===== config.mk =====
export PLATFORM = ihp-sg13g2
export DESIGN_NAME = local_buffer_reader
export DESIGN_NICKNAME = d
export VERILOG_FILES = /design/src/rtl/local_buffer_reader_pkg.sv /design/src/rtl/lb_rd_fifo2.sv /design/src/rtl/local_buffer_reader.sv
export SDC_FILE = /design/constraint.sdc
export NUM_CORES = 1
export LEC_CHECK = 0
export BUFFER_PORTS_ARGS = -buffer_cell sg13g2_buf_2
export CAP_MARGIN = 30
export CORE_MARGIN = 22
export CORE_UTILIZATION = 45
export DETAILED_ROUTE_END_ITERATION = 8
export HOLD_SLACK_MARGIN = 0.03
export PLACE_DENSITY = 0.74
export SETUP_SLACK_MARGIN = 0.5
export SYNTH_ARGS = -nofsm -noshare
export SYNTH_HDL_FRONTEND = slang
export SYNTH_HIERARCHICAL = 1
export SYNTH_SLANG_ARGS = --single-unit

===== constraint.sdc =====
create_clock -name clk -period 1.9 [get_ports clk]
set_clock_uncertainty 0.05 [all_clocks]
set_input_delay 0.285 -clock clk [delete_from_list [all_inputs] [get_ports clk]]
set_output_delay 0.285 -clock clk [all_outputs]
set_load 0.05 [all_outputs]

===== src/rtl/local_buffer_reader_pkg.sv =====
// Shared definitions for the PE local-buffer read engine.
// Holds the buffer geometry, which the buffer itself and its write-side master
// also use, and the read FSM state encoding.
package local_buffer_reader_pkg;

  localparam int LB_ADDR_W = 10;
  localparam int LB_DATA_W = 16;
  localparam int LB_DEPTH  = 1 << LB_ADDR_W;

  typedef enum logic [1:0] {
    LBR_IDLE  = 2'd0,
    LBR_READ  = 2'd1,
    LBR_DRAIN = 2'd2
  } lbr_state_e;

endpackage


===== src/rtl/lb_rd_fifo2.sv =====
// Two-entry FIFO that queues words returned by the local buffer until the
// stream consumer accepts them.
// Ports:
//   clk, rst_n  clock, asynchronous active-low reset
//   push_i      write wdata_i into the tail (never asserted while full)
//   pop_i       drop the head entry (never asserted while empty)
//   wdata_i     entry to write
//   rdata_o     head entry
//   empty_o     no entries held
//   full_o      both entries held
//   count_o     number of entries held (0..2)
module lb_rd_fifo2 #(
  parameter int WIDTH = 17
) (
  input  logic             clk,
  input  logic             rst_n,
  input  logic             push_i,
  input  logic             pop_i,
  input  logic [WIDTH-1:0] wdata_i,
  output logic [WIDTH-1:0] rdata_o,
  output logic             empty_o,
  output logic             full_o,
  output logic [1:0]       count_o
);

  logic [WIDTH-1:0] mem_q [2];
  logic             wr_ptr_q;
  logic             rd_ptr_q;
  logic [1:0]       count_q;
  logic [1:0]       count_d;

  always_comb begin
    count_d = count_q;
    case ({push_i, pop_i})
      2'b10:   count_d = count_q + 2'd1;
      2'b01:   count_d = count_q - 2'd1;
      default: count_d = count_q;
    endcase
  end

  // Storage is cleared on reset so the stream data output reads 0 after reset.
  always_ff @(posedge clk or negedge rst_n) begin
    if (!rst_n) begin
      mem_q[0] <= '0;
      mem_q[1] <= '0;
      wr_ptr_q <= 1'b0;
      rd_ptr_q <= 1'b0;
      count_q  <= 2'd0;
    end else begin
      if (push_i) begin
        mem_q[wr_ptr_q] <= wdata_i;
        wr_ptr_q        <= ~wr_ptr_q;
      end
      if (pop_i) begin
        rd_ptr_q <= ~rd_ptr_q;
      end
      count_q <= count_d;
    end
  end

  assign rdata_o = mem_q[rd_ptr_q];
  assign empty_o = (count_q == 2'd0);
  assign full_o  = (count_q == 2'd2);
  assign count_o = count_q;

endmodule


===== src/rtl/local_buffer_reader.sv =====
// Streaming read engine for the PE local buffer. A start command issues a run
// of strided reads on the buffer port, absorbs the one-cycle read latency and
// delivers the words on a valid/ready stream, tagging the final word.
// Ports:
//   clk, rst_n                  clock, asynchronous active-low reset
//   start, base_addr, length,   command; operands captured only when idle
//   stride
//   busy, done                  command in progress / one-cycle completion pulse
//   buf_ce, buf_we, buf_addr,   buffer port (read-only master, we tied low)
//   buf_rdata
//   m_valid, m_data, m_last,    output stream
//   m_ready
module local_buffer_reader
  import local_buffer_reader_pkg::*;
#(
  parameter int ADDR_W = LB_ADDR_W,
  parameter int DATA_W = LB_DATA_W
) (
  input  logic              clk,
  input  logic              rst_n,
  input  logic              start,
  input  logic [ADDR_W-1:0] base_addr,
  input  logic [ADDR_W:0]   length,
  input  logic [ADDR_W-1:0] stride,
  output logic              busy,
  output logic              done,
  output logic              buf_ce,
  output logic              buf_we,
  output logic [ADDR_W-1:0] buf_addr,
  input  logic [DATA_W-1:0] buf_rdata,
  output logic              m_valid,
  output logic [DATA_W-1:0] m_data,
  output logic              m_last,
  input  logic              m_ready
);

  localparam logic [ADDR_W:0] REM_ONE = (ADDR_W + 1)'(1);

  lbr_state_e        state_q;
  logic [ADDR_W-1:0] addr_q;
  logic [ADDR_W-1:0] addr_d;
  logic [ADDR_W-1:0] stride_q;
  logic [ADDR_W-1:0] last_addr_q;
  logic [ADDR_W:0]   rem_q;
  logic [ADDR_W:0]   rem_d;
  logic              inflight_q;
  logic              inflight_last_q;
  logic              zero_done_q;

  logic              fifo_empty;
  logic              fifo_full_unused;
  logic [1:0]        fifo_count;
  logic [DATA_W:0]   fifo_head;
  logic              pop;
  logic              head_last;
  logic [2:0]        outstanding;
  logic              credit;
  logic              issue;
  logic              final_issue;

  assign m_valid   = !fifo_empty;
  assign pop       = m_valid && m_ready;
  assign head_last = fifo_head[DATA_W];

  // Every issued read must have a FIFO slot waiting for it when it lands; a
  // pop in this cycle frees a slot in time for a read issued now.
  assign outstanding = {1'b0, fifo_count} + {2'b00, inflight_q} - {2'b00, pop};
  assign credit      = (outstanding < 3'd2);
  assign issue       = (state_q == LBR_READ) && credit;
  assign final_issue = issue && (rem_q == REM_ONE);

  // Address wraps modulo the buffer depth through natural overflow.
  assign addr_d = addr_q + stride_q;
  assign rem_d  = rem_q - REM_ONE;

  always_ff @(posedge clk or negedge rst_n) begin
    if (!rst_n) begin
      state_q         <= LBR_IDLE;
      addr_q          <= '0;
      stride_q        <= '0;
      last_addr_q     <= '0;
      rem_q           <= '0;
      inflight_q      <= 1'b0;
      inflight_last_q <= 1'b0;
      zero_done_q     <= 1'b0;
    end else begin
      inflight_q      <= issue;
      inflight_last_q <= final_issue;
      zero_done_q     <= 1'b0;
      if (issue) begin
        last_addr_q <= addr_q;
        addr_q      <= addr_d;
        rem_q       <= rem_d;
      end
      case (state_q)
        LBR_IDLE: begin
          if (start) begin
            if (length != '0) begin
              addr_q   <= base_addr;
              stride_q <= stride;
              rem_q    <= length;
              state_q  <= LBR_READ;
            end else begin
              zero_done_q <= 1'b1;
            end
          end
        end
        LBR_READ: begin
          if (final_issue) state_q <= LBR_DRAIN;
        end
        LBR_DRAIN: begin
          if (pop && head_last) state_q <= LBR_IDLE;
        end
        default: state_q <= LBR_IDLE;
      endcase
    end
  end

  // Read data lands the cycle after its issue; tag it with the final flag.
  lb_rd_fifo2 #(
    .WIDTH(DATA_W + 1)
  ) u_fifo (
    .clk    (clk),
    .rst_n  (rst_n),
    .push_i (inflight_q),
    .pop_i  (pop),
    .wdata_i({inflight_last_q, buf_rdata}),
    .rdata_o(fifo_head),
    .empty_o(fifo_empty),
    .full_o (fifo_full_unused),
    .count_o(fifo_count)
  );

  assign m_data   = fifo_head[DATA_W-1:0];
  assign m_last   = head_last;
  assign busy     = (state_q != LBR_IDLE);
  assign done     = zero_done_q || ((state_q == LBR_DRAIN) && pop && head_last);
  assign buf_ce   = issue;
  assign buf_we   = 1'b0;
  assign buf_addr = issue ? addr_q : last_addr_q;

endmodule


* After elaboration in Yosys (flattened, before gate mapping) *
Cells that the tools add are included.

storage, ports and cells
  bits in registers = 84

cells by class
  reductions and logical operators = 16
  bitwise logic cells = 4
  muxes and demuxes = 24
  equality and inequality tests = 9
  add/sub/neg operators = 6
  order comparisons = 4

operator list
  kind                                                                     number
  17-bit two-way mux                                                       4
  10-bit two-way mux                                                       5
  11-bit two-way mux                                                       4
  34-bit bitwise mux                                                       1
  17-bit demux with 1-bit select                                           1
  11-bit by 1-bit equality test with 1-bit output (second input constant)  1
  11-bit nonzero test                                                      1
  11-bit by 1-bit subtractor with 11-bit output (second input constant)    1
  10-bit adder                                                             1
  2-bit two-way mux                                                        4
  2-bit != test (second input constant)                                    4
  1-bit logical AND                                                        7
  2-bit case mux with 3 select lines                                       1
  2-bit by 1-bit equality test with 1-bit output (second input constant)   2
  2-bit equality test (second input constant)                              2
  2-bit greater-or-equal comparator (second input constant)                2
  2-bit zero test                                                          2
  1-bit inverter with 2-bit output                                         2
  2-bit case mux with 2 select lines                                       1
  4-bit AND reduction                                                      1
  2-bit nonzero test                                                       2
  2-bit by 1-bit adder with 3-bit output                                   1
  3-bit by 2-bit < comparator with 1-bit output (second input constant)    1
  1-bit two-way mux                                                        3
  other kinds (8)                                                          9

* Longest topological paths before layout *
Gate-level depths: netlist of run 1.

  depth after elaboration = 10
  depth in mapped cells = 11

* By module *
The synthesis of run 1 kept the hierarchy.

modules (own cells, without submodules)
  module               area an instance (um2)  sequential area each (um2)  cells an instance  instances
  local_buffer_reader  4524.8                  2253.5                      277                1
  lb_rd_fifo2          3084.4                  1861.6                      107                1

* Worst setup path after synthesis of run 1 *
Ideal clock, no wire load.

  path type = input-to-output
  start = in m_ready
  end = out buf_addr[0]
  cell stages on the path = 7
  data arrival time = 1.525 ns
  slack = 0.040 ns
  path buffers = 2
  cells stage by stage = nor2b_2 or2_1 nand4_1 buf_4 inv_1 buf_1 mux2_1

on the way
  longest elaborated chain between the ends = 5

RTL lines
  what                                           line                       RTL
  start, declared                                local_buffer_reader.sv:34  input logic m_ready
  1-bit logical AND                              local_buffer_reader.sv:62  assign pop = m_valid && m_ready;
  3-bit by 1-bit subtractor with 3-bit output    local_buffer_reader.sv:67  assign outstanding = {1'b0, fifo_count} + {2'b00, inflight_q} - {2'b00, pop};
  3-bit by 2-bit < comparator with 1-bit output  local_buffer_reader.sv:68  assign credit = (outstanding < 3'd2);
  1-bit logical AND                              local_buffer_reader.sv:69  assign issue = (state_q == LBR_READ) && credit;
  via buf_ce                                     local_buffer_reader.sv:27  output logic buf_ce,
  10-bit two-way mux                             n/a
  end, declared                                  local_buffer_reader.sv:29  output logic [ADDR_W-1:0] buf_addr,

The timed path passes the listed nets, and every way through them passes these cells.

* Worst setup path after layout of run 1 *
  start = reg u_fifo.count_q[0] (netlist: u_fifo/count_o[0])
  end = out buf_addr[3]

on the way
  longest elaborated chain between the ends = 7
  elaborated cells between the ends (all ways) = 8
  classes of those cells = 2 x add/sub; 1 x order compare; 1 x mux; 4 x reduce/logical

RTL lines
  what                                           line                       RTL
  start, declared                                lb_rd_fifo2.sv:29          logic [1:0] count_q;
  start signal, assigned                         lb_rd_fifo2.sv:57          count_q <= count_d;
  2-bit zero test                                lb_rd_fifo2.sv:62          assign empty_o = (count_q == 2'd0);
  via fifo_empty                                 local_buffer_reader.sv:50  logic fifo_empty;
  1-bit zero test                                local_buffer_reader.sv:61  assign m_valid = !fifo_empty;
  1-bit logical AND                              local_buffer_reader.sv:62
  via pop                                        local_buffer_reader.sv:54  logic pop;
  3-bit by 1-bit subtractor with 3-bit output    local_buffer_reader.sv:67
  3-bit by 2-bit < comparator with 1-bit output  local_buffer_reader.sv:68
  1-bit logical AND                              local_buffer_reader.sv:69
  10-bit two-way mux                             n/a

The timed path passes the listed nets, and every way through them passes these cells.

==> impl_results.md, run 1 <==
* Max-fanout violation count at 1
* NumNets Final at between 600 and 700
* Dpl cell area at between 0.008 and 0.009 mm²
* Status: complete, but fails checks
* WL Metal4 at between 300 and 400 µm
* Largest net degree at the start of global routing at 17
* Finished layout cell area at just under 0.01 mm²
* Worst setup path startpoint: u_fifo/count_o[0]$_DFFE_PN0P_
* Die area at between 0.03 and 0.04 mm²
* Setup Crit Path Kind: reg2out
* # Taps at 0
* Critical Path RT at about 1600 ps
* Htree depth at 4
* CP arrival at 1430 ps
* Vias/cell at about 6
* Final hold viol count at 0
* Min-Delay Path Class: in2reg
* Initial DRT Pass Iterations at 4
* HPWL Detailed at ~11000 µm
* N_diodes at 0
* Initial antenna violation count at 0
* Area grow syn2layout at 26.98%
* Routed via count at 3394
* FMAX at around 570 MHz
* Final setup viols at 0
* Core Area at 0.01666 mm²
* Number of global-route vias before repair at ~3600
* Drt first-iter violations at roughly 140
* Wirelength per Cell at 26.92 µm
* # hold bufs at CTS at 0
* Crit path cell chain: nor2_2 > nor2b_2 > or2_1 > nand4_1 > buf_4 > buf_8 > buf_8 > o21ai_1 > buf_4
* Hold Crit Start: length[6]
* Hold Slack at 66.58 ps
* Min Clock Period, post-route at 1762 ps
* Crit path largest cell delay at roughly 220 ps
* Worst relative slew slack at between 80% and 90%
* Total Wirelength at approximately 15000 µm
* DIE WIDTH at approximately 170 µm
* Worst path slowest cell: dfrbpq_2
* Most frequent cells in the layout: buf_2, dfrbpq_1, buf_1, mux2_1, nand2_1
* Tcrit/Tclk final at between 90% and 100%
* Final Max Slew Viols at 0
* WL Metal3 at 6830 µm
* Post-Synthesis Cell Area at roughly 0.0076 mm²
* Maxcap violations at 0
* # rows at 34
* Commonest non-fill, non-tap cell in the layout: buf_2
* Failing checks: max-fanout violations
* DRC at 0
* Unrepaired setup endpoints after global routing: yes
* Multi-input logic area at between 0.003 and 0.004 mm²
* Initial Util at a little under half
* R2r setup slk at about 310 ps
* I/O pins at 83
* Syn avg cell area at between 15 and 20 µm²
* Pre-CTS setup slack at roughly 110 ps
* Reg2Reg Launch Point: u_fifo/count_o[0]$_DFFE_PN0P_
* Share of post-route cells with drive strength above 1 at 30.50%
* Crit. End Element: output port
* Total track usage at 6.788%
* Num CTS Buffers at 17
* First-pass GRT wire length at ~24000 µm
* Antenna-violating nets left at 0
* Die extent in y at around 170 µm
* CTS clk-pin slew, worst paths at 40 ps
* Clk Latency, worst-skew pair at around 340 ps
* CTS Sinks at 84
* Port buffer count at 81
* Global placer's final weighted congestion at ~0.55
* Type of origin of the critical path: flip-flop
* Final WS setup at approximately 140 ps
* Slew of the pin with the lowest slew margin at 257.0 ps
* Total grt overflow at 0
* Register Area at 0.004128 mm²
* Mapped Cells at 383
* Setup TNS at 0 ps
* CP max FO at 7
* Max clock buf depth at 2
* Fill count at 847
* CTS tree: done
* Post-route Metal2 wirelength at 7985 µm
* Root Buffer: buf_4
* Mapped Nets at between 400 and 500
* Yosys warns at 4
==> registers in the layout (all words and copies together) (netlist names) <==
name and cells:
u_fifo/count_o 2, u_fifo/mem_q 34, zero_done_q 1, u_fifo/wr_ptr_q 1, stride_q 10, rem_q 11
last_addr_q 10, u_fifo/rd_ptr_q 1, inflight_q 1, addr_q 10, inflight_last_q 1, state_q 2
==> per-layer routing <==
metal	global-route usage (%)	vias up	share of wire [%]
Metal3	11.22	77	45
Metal4	0	2	2.3
Metal5	0	-	0.079
Metal2	16.52	1542	53
Metal1	-	1773	-
==> final timing paths <==
check | cells past startpoint | end
setup / recovery | 9 | buf_addr[3]
hold / removal | 3 | rem_q[6]$_DFF_PN0_
setup reg to reg | 13 | rem_q[9]$_DFF_PN0_
hold reg to reg | 1 | u_fifo/wr_ptr_q$_DFFE_PN0P_
max in group asynchronous | 4 | rem_q[2]$_DFF_PN0_
min in group asynchronous | 1 | addr_q[5]$_DFF_PN0_
==> through the flow <==
stage / cells / util, %
4_1_cts: 549 / 56.61
5_1_grt: 564 / 57.94
6_report: 564 / 57.94
2_1_floorplan: 383 / -
3_3_place_gp: 491 / 51.15
3_5_place_dp: 491 / 51.15
==> area by class of cell <==
type                       instances  share of cell area, %
sequential                        84                  42.77
multi-input combinational        266                  34.24
timing repair buffer             169                  17.32
clock buffer                      17                  4.061
inverter                          15                 0.8648
clock inverter                    12                 0.6768
tie                                1                0.07520
==> worst max-delay path, delay by kind of cell (launching register included) <==
kind	cells	cell delay (ps)
AOI/OAI and AO/OA	1	120
and+or+nand+nor	4	300
DFF	1	220
buffers and inverters	4	440
==> what timing repair did <==
action,4_1_cts,5_1_grt
cloned,0,0
endpoints found under the setup margin,45,47
setup buffers,29,15
gates resized for setup,48,19
pin swaps,6,18
Power of run 1 is left out: the tool's default activity adds up to more than one toggle a clock period on the data nets, which glitch-free logic cannot reach.
==> run 2, diff against run 1 <==
--- a/config.mk
+++ b/config.mk
@@ -9,9 +9,10 @@
 export CAP_MARGIN = 30
 export CORE_MARGIN = 22
 export CORE_UTILIZATION = 45
+export CTS_CLUSTER_DIAMETER = 30
 export DETAILED_ROUTE_END_ITERATION = 8
 export HOLD_SLACK_MARGIN = 0.03
-export PLACE_DENSITY = 0.74
+export PLACE_DENSITY = 0.72
 export SETUP_SLACK_MARGIN = 0.5
 export SYNTH_ARGS = -nofsm -noshare
 export SYNTH_HDL_FRONTEND = slang
==> run 2 against run 1 <==
Compared with the run above:
- final area rose by 3.6%
- the run still ends with max-fanout violations unresolved
- sequential share of layout area fell by 1.5 points
- hold slack barely moved
- clock-buffer cell count did not move
- register-to-register slack got worse by 170 ps
- highest routed layer is now Metal4
- non-clock buffer count rose by 21
- first-iteration DRC count rose by 27%
- die area did not move
- critical endpoint is now buf_addr[7]
- flip-flop and latch count did not move
==> impl_results.md, run 2 (synthesized netlist as in run 1, its figures left out) <==
* Total grt overflow at 0
* Final Max Slew Viols at 0
* Final Non-Filler Cells at about 590
* Wirelength per Cell at approximately 27 µm
* Max reg flops at 34
* Die area at around 0.030 mm²
* DRC at 0
* Tcrit/Tclk final at between 90% and 100%
* Largest registers: u_fifo/mem_q (34), rem_q (11)
* CTS Sinks at between 80 and 90
* Most frequent cells in the layout: buf_2, dfrbpq_1, buf_1, mux2_1, nand2_1
* Multi-input logic area at roughly 0.0033 mm²
* CP most frequent cell: buf_4
* Maxcap violations at 0
* Number of global-route vias before repair at 3674
* Fill count at ~860
* Failing checks: max-fanout violations
* Status: complete, but fails checks
* Unrepaired setup endpoints after global routing: yes
* # Taps at 0
* Routed via count at 3473
* Initial Util at between 40% and 50%
* Global placer's final weighted congestion at 0.5393
* Commonest non-fill, non-tap cell in the layout: buf_2
* Initial DRT Pass Iterations at 4
* Vias/cell at roughly 5.9
* Crit path largest cell delay at roughly 200 ps
* # hold bufs at CTS at 0
* Die extent in y at between 150 and 200 µm
* Crit path cell chain: nor2_2 > nor2b_2 > or2_1 > nand4_1 > buf_4 > buf_8 > buf_16 > o21ai_1 > buf_4
* Drt first-iter violations at 180
* Total Wirelength at around 16000 µm
* Share of post-route cells with drive strength above 1 at 32.48%
* Total track usage at 6.947%
* FMAX at about 550 MHz
* Clk Latency, worst-skew pair at 330 ps
* Register Area at between 0.004 and 0.005 mm²
* Final hold viol count at 0
* Pre-CTS setup slack at between 15 and 20 ps
* Min-Delay Path Class: in2reg
* Initial antenna violation count at 0
* Critical Path RT at roughly 1600 ps
* Largest net degree at the start of global routing at 17
* Crit. End Element: output port
* Max clock buf depth at 2
* CTS clk-pin slew, worst paths at roughly 30 ps
* Final WS setup at around 90 ps
* Root Buffer: buf_4
* Final setup viols at 0
* Type of origin of the critical path: flip-flop
* Core Area at around 0.017 mm²
* Setup Crit Path Kind: reg2out
* First-pass GRT wire length at ~24000 µm
* Port buffer count at between 80 and 90
* Hold Slack at roughly 67 ps
* I/O pins at just over 80
* Antenna-violating nets left at 0
* # rows at 34
* HPWL Detailed at between 10000 and 15000 µm
* Htree depth at 4
* Area grow syn2layout at 31.58%
* Slew of the pin with the lowest slew margin at roughly 240 ps
* NumNets Final at between 600 and 700
* CP max FO at 7
* Num CTS Buffers at 17
* N_diodes at 0
* Biggest register: u_fifo/mem_q
* DIE WIDTH at between 150 and 200 µm
* Max-fanout violation count at 1
* Worst relative slew slack at between 90% and 100%
* Worst path slowest cell: dfrbpq_2
* Placed insts at roughly 490
* Min Clock Period, post-route at approximately 1800 ps
* CTS tree: done
* CP arrival at around 1500 ps
[run 2: cell types whose count changed in the layout (fill, tap and decap cells not counted), moves of 2 or more]
cell	change
buf_1	+9
a21oi_1	-2
buf_8	+3
a21oi_2	+2
buf_16	+3
buf_4	-2
nor2_1	-2
buf_2	+8
nor2_2	+2
[run 2: area by class of cell]
cell class / instances / share of cell area, %
clock buffer: 17 / 3.919
clock inverter: 12 / 0.6531
inverter: 15 / 0.9434
multi-input combinational: 266 / 33.27
sequential: 84 / 41.27
tie: 1 / 0.07257
timing repair buffer: 190 / 19.87
[run 2: routing by layer]
| metal | vias up | wire length [µm] | part of all wire (%) | global-route usage (%) |
|---|---|---|---|---|
| Metal5 | - | 0 | 0 | 0 |
| Metal4 | 0 | 516 | 3.3 | 0.3132 |
| Metal3 | 78 | 6881 | 44 | 11.18 |
| Metal2 | 1585 | 8222 | 53 | 17.00 |
| Metal1 | 1810 | - | - | - |
[run 2: through the flow]
step | instance area (µm²) | TNS [ps] | util [%]
final | 10000 | 0 | 60.04
after CTS | 9578 | 0 | 57.51
after global routing | 10000 | -111.5 | 60.04
after global placement | 8522 | 0 | 51.17
after floorplan | 7695 | 0 | -
after detailed placement | 8522 | 0 | 51.17
[run 2: critical path, delay by kind of cell (launching register included)]
kind	cells	cell delay (ps)
buffers and inverters	4	450
AND/OR/NAND/NOR	4	340
flip-flops	1	200
AO/OA/AOI/OAI	1	150
[run 2: repair_timing]
item | CTS | global route
pin swaps | 17 | 21
gates cloned | 0 | 0
endpoints found under the hold margin | 0 | 0
setup buffers | 41 | 24
gates resized for setup | 51 | 43
endpoints found under the setup margin | 51 | 55
[run 2: final timing paths]
kind	startpoint	to	slack, ps	depth (start not counted)
hold reg to reg	last_addr_q[4]$_DFF_PN0_	last_addr_q[4]$_DFF_PN0_	250	2
min in group asynchronous	rst_n	last_addr_q[6]$_DFF_PN0_	230	2
setup reg to reg	u_fifo/count_o[1]$_DFFE_PN0P_	u_fifo/count_o[1]$_DFFE_PN0P_	140	19
hold / removal	stride[5]	stride_q[5]$_DFFE_PN0P_	70	3
max in group asynchronous	rst_n	u_fifo/mem_q[21]$_DFFE_PN0P_	1140	3
setup / recovery	u_fifo/count_o[0]$_DFFE_PN0P_	buf_addr[7]	90	9
Power of run 2 is left out for the same reason.
